### src/rtl/mem_arb_pkg.sv
// Shared types and defaults for the two-master main-memory arbiter.
package mem_arb_pkg;

    localparam int unsigned MEM_ARB_BCW = 8;

    typedef enum logic [1:0] {
        ARB_IDLE,
        ARB_RD,
        ARB_WR
    } arb_state_t;

    typedef logic owner_t;

endpackage

### src/rtl/mem_arb_grant.sv
// Tie-break between two requesters. MEM_ARB_FIXED_PRIO_EN selects fixed m0-first
// priority; otherwise round-robin against the last granted master.
module mem_arb_grant
    import mem_arb_pkg::*;
(
    input  logic   req0,
    input  logic   req1,
    input  owner_t last,
    output owner_t grant
);

`ifdef MEM_ARB_FIXED_PRIO_EN
    logic unused_last;
    assign unused_last = last;

    always_comb grant = req1 & ~req0;
`else
    // On a tie the master that did not win last time goes first.
    always_comb grant = (req0 & req1) ? ~last : req1;
`endif

endmodule

### src/rtl/mem_arbiter2.sv
// Two-master main-memory arbiter; grant is held for a whole read or write burst.
// Build option MEM_ARB_FIXED_PRIO_EN (in mem_arb_grant) switches to fixed priority.
module mem_arbiter2
    import mem_arb_pkg::*;
#(
    parameter int unsigned BCW = MEM_ARB_BCW
) (
    input  logic            clk,
    input  logic            reset_n,

    input  logic [31:0]     m0_addr,
    input  logic [31:0]     m0_din,
    input  logic [3:0]      m0_be,
    input  logic [BCW-1:0]  m0_burstcount,
    input  logic            m0_rd,
    input  logic            m0_we,
    output logic            m0_busy,
    output logic [31:0]     m0_dout,
    output logic            m0_dout_ready,

    input  logic [31:0]     m1_addr,
    input  logic [31:0]     m1_din,
    input  logic [3:0]      m1_be,
    input  logic [BCW-1:0]  m1_burstcount,
    input  logic            m1_rd,
    input  logic            m1_we,
    output logic            m1_busy,
    output logic [31:0]     m1_dout,
    output logic            m1_dout_ready,

    output logic [31:0]     mem_addr,
    output logic [31:0]     mem_din,
    output logic [3:0]      mem_be,
    output logic [BCW-1:0]  mem_burstcount,
    output logic            mem_rd,
    output logic            mem_we,
    input  logic            mem_busy,
    input  logic [31:0]     mem_dout,
    input  logic            mem_dout_ready
);

    localparam int unsigned CW = BCW + 1;

    arb_state_t     state;
    owner_t         owner;
    owner_t         last;
    owner_t         grant;
    owner_t         sel;
    logic [CW-1:0]  remaining;
    logic [CW-1:0]  cnt;
    logic           req0, req1;
    logic           s_rd, s_we;
    logic           accept;
    logic           rd_beat;

    assign req0 = m0_rd | m0_we;
    assign req1 = m1_rd | m1_we;

    mem_arb_grant u_grant (
        .req0  (req0),
        .req1  (req1),
        .last  (last),
        .grant (grant)
    );

    // Zero-latency grant while idle; the owner keeps the port during a burst.
    always_comb begin
        sel            = (state == ARB_IDLE) ? grant : owner;
        mem_addr       = sel ? m1_addr       : m0_addr;
        mem_din        = sel ? m1_din        : m0_din;
        mem_be         = sel ? m1_be         : m0_be;
        mem_burstcount = sel ? m1_burstcount : m0_burstcount;
        s_rd           = sel ? m1_rd         : m0_rd;
        s_we           = sel ? m1_we         : m0_we;
    end

    always_comb begin
        mem_rd = reset_n & (state == ARB_IDLE) & s_rd;
        // A simultaneous rd+we is treated as a read; the write is not forwarded.
        mem_we = reset_n & (((state == ARB_IDLE) & s_we & ~s_rd) |
                            ((state == ARB_WR) & s_we));
        accept = (mem_rd | mem_we) & ~mem_busy;
        cnt    = (mem_burstcount == '0) ? CW'(1) : {1'b0, mem_burstcount};
    end

    always_comb begin
        m0_busy = 1'b1;
        m1_busy = 1'b1;
        if (reset_n && state != ARB_RD) begin
            if (sel) m1_busy = mem_busy;
            else     m0_busy = mem_busy;
        end
    end

    // Beats outside a read burst (stray or after a reset) are dropped here.
    assign rd_beat       = reset_n & (state == ARB_RD) & mem_dout_ready;
    assign m0_dout_ready = rd_beat & ~owner;
    assign m1_dout_ready = rd_beat & owner;
    assign m0_dout       = mem_dout;
    assign m1_dout       = mem_dout;

    always_ff @(posedge clk or negedge reset_n) begin
        if (!reset_n) begin
            state     <= ARB_IDLE;
            owner     <= 1'b0;
            last      <= 1'b1;
            remaining <= '0;
        end else begin
            case (state)
                ARB_IDLE: begin
                    if (accept) begin
                        owner <= sel;
                        last  <= sel;
                        if (mem_rd) begin
                            state     <= ARB_RD;
                            remaining <= cnt;
                        end else if (cnt == CW'(1)) begin
                            remaining <= '0;
                        end else begin
                            state     <= ARB_WR;
                            remaining <= cnt - CW'(1);
                        end
                    end
                end
                ARB_RD: begin
                    if (mem_dout_ready) begin
                        remaining <= remaining - CW'(1);
                        if (remaining <= CW'(1)) state <= ARB_IDLE;
                    end
                end
                ARB_WR: begin
                    if (mem_we && !mem_busy) begin
                        remaining <= remaining - CW'(1);
                        if (remaining <= CW'(1)) state <= ARB_IDLE;
                    end
                end
                default: state <= ARB_IDLE;
            endcase
        end
    end

    a_m0_rd_we: assert property (@(posedge clk) disable iff (!reset_n) !(m0_rd && m0_we));
    a_m1_rd_we: assert property (@(posedge clk) disable iff (!reset_n) !(m1_rd && m1_we));

endmodule

### config.mk
export PLATFORM = ihp-sg13g2
export DESIGN_NAME = mem_arbiter2
export DESIGN_NICKNAME = d
export VERILOG_FILES = /design/src/rtl/mem_arb_pkg.sv /design/src/rtl/mem_arb_grant.sv /design/src/rtl/mem_arbiter2.sv
export SDC_FILE = /design/constraint.sdc
export NUM_CORES = 1
export LEC_CHECK = 0
export ABC_CLOCK_PERIOD_IN_PS = 3410
export BUFFER_PORTS_ARGS = -buffer_cell sg13g2_buf_2
export CAP_MARGIN = 25
export CORE_MARGIN = 30
export CORE_UTILIZATION = 40
export CTS_CLUSTER_DIAMETER = 30
export CTS_CLUSTER_SIZE = 8
export DETAILED_ROUTE_END_ITERATION = 8
export PLACE_DENSITY = 0.9
export SETUP_SLACK_MARGIN = 0.3
export SKIP_LAST_GASP = 1
export SLEW_MARGIN = 25
export SYNTH_ARGS = -nofsm -noshare
export SYNTH_HDL_FRONTEND = slang
export SYNTH_SLANG_ARGS = --single-unit
### constraint.sdc
create_clock -name clk -period 3.41 [get_ports clk]
set_clock_uncertainty 0.15 [all_clocks]
set_input_delay 0.682 -clock clk [delete_from_list [all_inputs] [get_ports clk]]
set_output_delay 0.682 -clock clk [all_outputs]
set_load 0.02 [all_outputs]
* Word-level counts from Yosys, hierarchy flattened
Cells that the tools add are included.
** Operators by class
- Add/subtract/negate cells :: 2
- Order comparisons :: 1
- Eq/ne operators :: 8
- Mux-type cells :: 26
- Bitwise logic cells :: 20
- Reduce and logical (&&, ||, !) cells :: 9
** Operator list (number)
- 32-bit 2-to-1 mux :: 2
- 9-bit 2-to-1 mux :: 5
- 9-bit one-hot mux with 3 select lines :: 1
- 8-bit 2-to-1 mux :: 2
- 1-bit bitwise AND :: 12
- 2-bit 2-to-1 mux :: 6
- 9-bit by 1-bit <= comparator with 1-bit output, second input constant :: 1
- 8-bit by 1-bit subtractor with 9-bit output, second input constant :: 1
- 9-bit by 1-bit subtractor with 9-bit output, second input constant :: 1
- 8-bit by 1-bit equality test with 1-bit output, second input constant :: 1
- 8-bit logical NOT :: 1
- 1-bit 2-to-1 mux :: 8
- 4-bit AND reduction :: 2
- 2-bit one-hot mux with 3 select lines :: 1
- 4-bit 2-to-1 mux :: 1
- 2-bit by 1-bit inequality test with 1-bit output, second input constant :: 2
- 2-bit inequality test, second input constant :: 2
- 1-bit NOT :: 4
- 1-bit OR :: 4
- 3-bit inequality test, second input constant :: 1
- 3-bit nonzero test :: 1
- 2-bit by 1-bit equality test with 1-bit output, second input constant :: 1
- 2-bit equality test, second input constant :: 1
- 1-bit logical AND :: 2
- 3 further kinds :: 3
** Word-level totals
- Flip-flop bits (word level) :: 13
- Input port bits :: 192
- Output and inout port bits :: 146
- Word-level logic and storage cells :: 70

* Depth between registers and ports, before layout
Gate-level depths: netlist of run 1.
- Word-level depth :: 13
- Mapped depth :: 10
- Depth with buffers taken out :: 8

* Hierarchy
A second synthesis of run 1 with hierarchy kept.
** Unflattened totals
- Cell total of the unflattened synthesis :: 295
- Area total of the unflattened synthesis :: 3919.0 sq um
** By module, submodules not included
- mem_arbiter2 :: times used 1, cells an instance 293, area each 3897.2 sq um, seq. area each 636.9 sq um
- mem_arb_grant :: times used 1, cells an instance 2, area each 21.8 sq um, seq. area each 0.0 sq um

* Worst setup path before layout of run 1
OpenSTA, ideal clock, no wires.
- Path type :: in2out
- Start point :: input m0_rd
- End point :: output mem_we
- Data arrival time :: 1.727 ns
- Data required time :: 2.578 ns
- Setup slack :: 0.851 ns
- Stages on the path :: 8
- Buffers on the path :: 3
- Cells stage by stage :: or2_1 > a221oi_1 > buf_2 > nand2b_1 > buf_4 > buf_4 > a21oi_1 > nor4_1
** On the way
- Longest elaborated chain between the ends :: 9
- Elaborated cells between the ends (all ways) :: 12
- Those cells by class :: 4 x mux; 8 x bitwise
** Ends and longest elaborated chain
- from (decl) :: line mem_arbiter2.sv:15 : input logic m0_rd,
- 1-bit OR :: line mem_arbiter2.sv:56 : assign req0 = m0_rd | m0_we;
- 1-bit bitwise AND :: line mem_arb_grant.sv:19 : always_comb grant = (req0 & req1) ? ~last : req1;
- 1-bit 2-to-1 mux :: line mem_arb_grant.sv:19
- 1-bit 2-to-1 mux :: line mem_arbiter2.sv:68 : sel = (state == ARB_IDLE) ? grant : owner;
- 1-bit 2-to-1 mux (on tied branches) :: line mem_arbiter2.sv:74, mem_arbiter2.sv:73
- 1-bit bitwise AND or 1-bit NOT (tied branches) :: line mem_arbiter2.sv:80 : mem_we = reset_n & (((state == ARB_IDLE) & s_we & ~s_rd) |
- 1-bit bitwise AND :: line mem_arbiter2.sv:80
- 1-bit OR (*) :: line mem_arbiter2.sv:80
- 1-bit bitwise AND (*) :: line mem_arbiter2.sv:80
- to (decl) :: line mem_arbiter2.sv:36 : output logic mem_we,
Every way passes the cells marked *; elsewhere a longest branch is shown, timed or not.

* Worst setup path in the final report of run 1
- Start point :: input m0_rd
- End point :: output mem_addr[28]
** On the way
- Longest elaborated chain between the ends :: 5
** Ends and longest elaborated chain
- 1-bit OR :: line mem_arbiter2.sv:56
- 1-bit bitwise AND :: line mem_arb_grant.sv:19
- 1-bit 2-to-1 mux :: line mem_arb_grant.sv:19
- 1-bit 2-to-1 mux :: line mem_arbiter2.sv:68
- 32-bit 2-to-1 mux :: line mem_arbiter2.sv:69 : mem_addr = sel ? m1_addr : m0_addr;
- to (decl) :: line mem_arbiter2.sv:31 : output logic [31:0] mem_addr,
No other way between the ends.

==> results of run 1 <==
worst max-delay path, stage by stage:
cell,delay (ns)
buf_2,0.07
or2_1,0.11
a221oi_1,0.15
nand2b_1,0.13
buf_1,0.19
buf_1,0.15
buf_1,0.23
mux2_1,0.21
buf_2,0.11
final cells by class:
class | count | area, sq um | area share
multi-input cells | 230 | 2890 | 0.478
repair buffers | 267 | 2380 | 0.393
flip-flops and latches | 13 | 637 | 0.105
inverters | 16 | 92.5 | 0.0153
clock buffers | 3 | 43.5 | 0.00720
clock inverters | 1 | 5.44 | 0.000900
path summary, 6_finish.rpt:
path,from,slack (ns),to,cells after the start
max,m0_rd,0.55,mem_addr[28],9
min,remaining[8]$_DFFE_PN0P_,0.15,remaining[8]$_DFFE_PN0P_,2
max reg2reg,state[1]$_DFFE_PN0P_,1.60,remaining[4]$_DFFE_PN0P_,10
min reg2reg,remaining[8]$_DFFE_PN0P_,0.15,remaining[8]$_DFFE_PN0P_,2
max in group asynchronous,reset_n,2.23,remaining[1]$_DFFE_PN0P_,2
min in group asynchronous,reset_n,0.61,remaining[5]$_DFFE_PN0P_,1
through the flow:
stage               setup slack (ns)  total power (uW)   util  cells  hold WS [ns]
detailed placement             0.575              2060  0.562    526         0.148
global route                   0.476              2250  0.566    530         0.187
global placement               0.645              2010  0.562    526         0.137
floorplan                      0.851              1660      -    341         0.119
finish                         0.549              2140  0.566    530         0.154
CTS                            0.570              2130  0.566    530         0.160
layout by cell type, fill, tap and decap left out:
master,synthesis,final
mux2_1,75,75
a21oi_2,1,1
a22oi_1,4,4
nand2_1,20,20
xnor2_1,4,4
inv_4,1,1
nand3b_1,4,4
and3_1,1,1
inv_1,15,16
dfrbpq_1,13,13
or2_2,1,1
buf_1,65,25
nand4_1,4,4
nor4_1,14,14
or3_1,2,2
nor2_2,2,2
or4_1,3,3
o21ai_1,26,26
nor4_2,2,2
buf_2,2,242
a21o_1,2,2
nor2_1,12,12
nand2b_1,6,6
nand3_1,5,5
and2_1,5,5
a21oi_1,12,12
nor3_1,11,11
or2_1,4,4
and3_2,1,1
xor2_1,2,2
and4_1,1,1
a221oi_1,3,3
nand2_2,1,1
nor2b_1,2,2
buf_4,5,3
flip-flops by register name, summed over array words and instances (netlist names):
register and flops:
owner 1, remaining 9, last 1, state 2
layer usage:
layer / share of wire / global-route usage / vias to the layer above / wire length (um)
Metal1: - / - / 1526 / -
Metal2: 0.55 / 0.276 / 1602 / 11900
Metal3: 0.39 / 0.146 / 178 / 8530
Metal4: 0.051 / 0.00861 / 6 / 1100
Metal5: 0.0055 / 0.00199 / - / 119
cells by family (layout without fill, tap and decap cells):
kind of cell | count (synthesis) | count (layout)
xor gates and xnor gates | 6 | 6
and+or+nand+nor | 101 | 101
muxes | 75 | 75
buffers and inverters | 98 | 287
DFF | 13 | 13
AOI/OAI and AO/OA | 48 | 48
where the power goes:
group	switching, uW	internal [uW]
clock network	32.1	33.3
registers	45.8	299
logic	937	792
total	1010	1120
==> results.sh, run 1 <==
export IMPL_cts_resized=0
export IMPL_p_leak_uw=0.335
export IMPL_grt_pass1_wl_um=28900
export IMPL_fin_crit_sh=0.839
export IMPL_clkSinkCount=13
export IMPL_gp_congestion=0.659
export IMPL_yosysSeqAreaShare=0.144
export IMPL_dieWidth_um=165
export IMPL_cts_buffer_depth=2
export IMPL_grt_pass1_vias=3246
export IMPL_synthDistinctLibCells=36
export IMPL_grt_max_degree=9
export IMPL_yosys_area_share_simple=0.220
export IMPL_track_usage=0.104
export IMPL_worst_pin_slew_ns=0.312
export IMPL_portBuffers=241
export IMPL_boundaryPins=338
export IMPL_yosysMostFrequentCell="mux2_1"
export IMPL_ir_drop_mv=3.95
export IMPL_cts_buffers=3
export IMPL_status="finished, final reports clean"
export IMPL_cts_max_level=1
export IMPL_n_antenna_cell=0
export IMPL_post_route_cell_area_sq_um=6050
export IMPL_grt_antenna_before_repair=0
export IMPL_setup_viol=0
export IMPL_slew_headroom=0.875
export IMPL_max_cap_violations=0
export IMPL_drv_fanout=0
export IMPL_fp_dieH_um=165
export IMPL_drive_gt1_frac=0.479
export IMPL_drc=0
export IMPL_cts_tree="built"
export IMPL_nets=723
export IMPL_synth_xor_area_frac=0.0197
export IMPL_num_rows=27
export IMPL_crit_path_start_kind="input pin"
export IMPL_rsz0062_at_grt="no"
export IMPL_drt_iter0_markers=241
export IMPL_coreArea_sq_um=10700
export IMPL_path_clk_slew_ns=0.04
export IMPL_required_ns=2.58
export IMPL_placedInstanceArea_sq_um=6000
export IMPL_synthTopCellsByArea="mux2_1, dfrbpq_1, buf_1, buf_8, o21ai_1"
export IMPL_cts_root_buf="buf_4"
export IMPL_max_freq_ghz=0.350
export IMPL_period_minus_slack_ns=2.86
export IMPL_synth_fp_nets=533
export IMPL_hp_class="flip-flop to flip-flop"
export IMPL_synthCells=341
export IMPL_area_growth_pct=36.8
export IMPL_slew_violations=0
export IMPL_critPathMaxFanout=8
export IMPL_initial_utilization=0.414
export IMPL_first_pass_iters=7
export IMPL_ys_ff_latch=13
export IMPL_end_kind="output pin"
export IMPL_clock_latency_ns=0.18
export IMPL_wl_um=21700
export IMPL_holdBufCountCts=0
export IMPL_vias_per_cell=6.25
export IMPL_p_per_area_nw_per_um2=354
export IMPL_hold_viol=0
export IMPL_num_vias=3312
export IMPL_synth_flop_cell="dfrbpq_1"
export IMPL_post_synth_top_area_fraction=0.308
export IMPL_design_die_area_sq_um=27300
export IMPL_grt_overflow=0
export IMPL_setup_tns_ns=0
export IMPL_yosys_top_cells_count="mux2_1, buf_1, o21ai_1"
export IMPL_synth_area_per_cell_sq_um=13.0
export IMPL_ant_nets=0
export IMPL_yosysTopAreaCell="mux2_1"
export IMPL_critical_path_class="input pin to output pin"
export IMPL_wire_per_inst_um=40.9
export IMPL_synth_area_sq_um=4420
export IMPL_ys_warn_count=1
export IMPL_cts_setup_buffers=0
export IMPL_synth_comb_area_leader="multiplexers"
export IMPL_dp_hpwl_um=20000
export IMPL_cp_arrival_ns=2.03
export IMPL_nFillCells=598
export IMPL_well_tap_count=0
export IMPL_synth_compound_area_frac=0.107
export IMPL_synth_area_mux_share=0.308
No activity file was read; power rests on OpenSTA's default activity.
==> run 2: changes to the inputs <==
- ABC_CLOCK_PERIOD_IN_PS: 3410 -> 2850
- CORE_UTILIZATION: 40 -> 37
- PLACE_DENSITY: 0.9 -> 0.84
- clock period: 3.41 -> 2.85 ns (I/O delays scaled with it)
==> run 2 against run 1 <==
Via count decreased by 4.8%. Core utilization decreased by 3.9 points. Worst hold slack got worse by 0.0051 ns. Critical endpoint is now mem_din[14]. Design area increased by 0.48%. Register-to-register slack got worse by 0.57 ns. Global-route usage decreased by 0.99 points. Clock-buffer cell count unchanged. Worst setup slack got worse by 0.16 ns. Sequential share of layout area decreased by 0.050 points. Critical path type unchanged. Critical path depth decreased by 1. Sequential cell count unchanged. Combinational power increased by 20%.
==> results.sh, run 2 (synthesis gave the netlist of run 1 again) <==
export IMPL_status="finished, final reports clean"
export IMPL_largest_register_ff_count=9
export IMPL_fin_crit_sh=0.862
export IMPL_hp_class="flip-flop to flip-flop"
export IMPL_regMostFlops="remaining"
export IMPL_clock_latency_ns=0.17
export IMPL_cts_buffers=3
export IMPL_grt_antenna_before_repair=0
export IMPL_drc=0
export IMPL_well_tap_count=0
export IMPL_cts_root_buf="buf_4"
export IMPL_final_cells=531
export IMPL_finalPower_uw=2570
export IMPL_p_per_area_nw_per_um2=422
export IMPL_required_ns=2.13
export IMPL_coreArea_sq_um=11500
export IMPL_rr_worst_depth=9
export IMPL_grt_max_degree=9
export IMPL_critical_path_class="input pin to output pin"
export IMPL_gr_usage_metal4=0.00376
export IMPL_boundaryPins=338
export IMPL_multi_input_area_sq_um=2900
export IMPL_grt_use_metal2=0.245
export IMPL_setup_viol=0
export IMPL_hold_viol=0
export IMPL_cts_setup_buffers=0
export IMPL_crit_path_start_kind="input pin"
export IMPL_end_kind="output pin"
export IMPL_cts_tree="built"
export IMPL_portBuffers=241
export IMPL_grt_pass1_vias=3213
export IMPL_n_antenna_cell=0
export IMPL_gp_congestion=0.639
export IMPL_wire_per_inst_um=39.4
export IMPL_cts_buffer_depth=2
export IMPL_fp_dieH_um=169
export IMPL_dp_hpwl_um=19200
export IMPL_setup_tns_ns=0
export IMPL_max_freq_ghz=0.407
export IMPL_cts_max_level=1
export IMPL_grt_pass1_wl_um=28300
export IMPL_reg_top3="remaining: 9 flops, state: 2 flops"
export IMPL_slew_violations=0
export IMPL_seqCellArea_sq_um=637
export IMPL_final_cell_mix="buf_2, mux2_1, o21ai_1"
export IMPL_grt_overflow=0
export IMPL_fin_util=0.527
export IMPL_max_cap_violations=0
export IMPL_drt_iter0_markers=207
export IMPL_hold_depth=2
export IMPL_num_rows=28
export IMPL_clkSinkCount=13
export IMPL_area_growth_pct=37.5
export IMPL_num_vias=3153
export IMPL_slew_headroom=0.876
export IMPL_initial_utilization=0.383
export IMPL_dieWidth_um=169
export IMPL_worst_pin_slew_ns=0.312
export IMPL_wl_um=20900
export IMPL_ir_drop_mv=3.69
export IMPL_vias_per_cell=5.94
export IMPL_post_route_cell_area_sq_um=6080
export IMPL_design_die_area_sq_um=28700
export IMPL_rsz0062_at_grt="no"
export IMPL_ant_nets=0
export IMPL_track_usage=0.0943
export IMPL_cp_arrival_ns=1.74
export IMPL_path_clk_slew_ns=0.04
export IMPL_period_minus_slack_ns=2.46
export IMPL_grtUsagemetal3=0.139
export IMPL_placedInstanceArea_sq_um=6010
export IMPL_nFillCells=671
export IMPL_first_pass_iters=4
export IMPL_layout_commonest_cell="buf_2"
export IMPL_dp_cells=527
export IMPL_drv_fanout=0
export IMPL_drive_gt1_frac=0.497
export IMPL_grt_busiest_layer="Metal2"
export IMPL_p_leak_uw=0.384
export IMPL_critPathMaxFanout=8
export IMPL_nets=724
-- run 2: final timing paths --
path / start / end / slack [ns]
worst max-delay path: m0_rd / mem_din[14] / 0.39
worst min-delay path: remaining[8]$_DFFE_PN0P_ / remaining[8]$_DFFE_PN0P_ / 0.15
worst max register to register: state[0]$_DFFE_PN0P_ / remaining[0]$_DFFE_PN0P_ / 1.03
worst min register to register: remaining[8]$_DFFE_PN0P_ / remaining[8]$_DFFE_PN0P_ / 0.15
max in group asynchronous: reset_n / remaining[2]$_DFFE_PN0P_ / 1.68
min in group asynchronous: reset_n / owner$_DFFE_PN0P_ / 0.63
-- run 2: report_power, final --
group          switching, uW  internal [uW]  total [uW]
clock network           35.2           39.8        75.3
registers               57.7            358         416
logic                   1110            965        2080
total                   1200           1360        2570
-- run 2: repair_timing --
action | CTS | global route
pin swaps | 0 | 0
hold buffers | 0 | 0
setup endpoints to repair | 9 | 51
resized for setup | 2 | 9
-- run 2: critical path, stage by stage --
cell and delay, ns:
buf_2 0.07, or2_1 0.11, a221oi_1 0.16, nand2b_2 0.17, buf_1 0.16, buf_2 0.19, mux2_1 0.19, buf_2 0.11
-- run 2: layout make-up --
type                            count  share of cell area
Clock buffer                        3             0.00716
Clock inverter                      1            0.000896
Inverter                           16              0.0152
Multi-Input combinational cell    230               0.477
Sequential cell                    13               0.105
Timing Repair Buffer              268               0.395
-- run 2: metal layers --
layer | wire [um] | up-vias
Metal5 | 64 | -
Metal4 | 579 | 2
Metal3 | 8790 | 91
Metal2 | 11500 | 1532
Metal1 | - | 1528
-- run 2: metrics by stage --
step                setup slack, ns  hold slack [ns]
CTS                           0.304            0.154
global placement              0.320            0.135
detailed placement            0.237            0.142
finish                        0.394            0.149
global route                  0.303            0.181
floorplan                     0.515            0.119
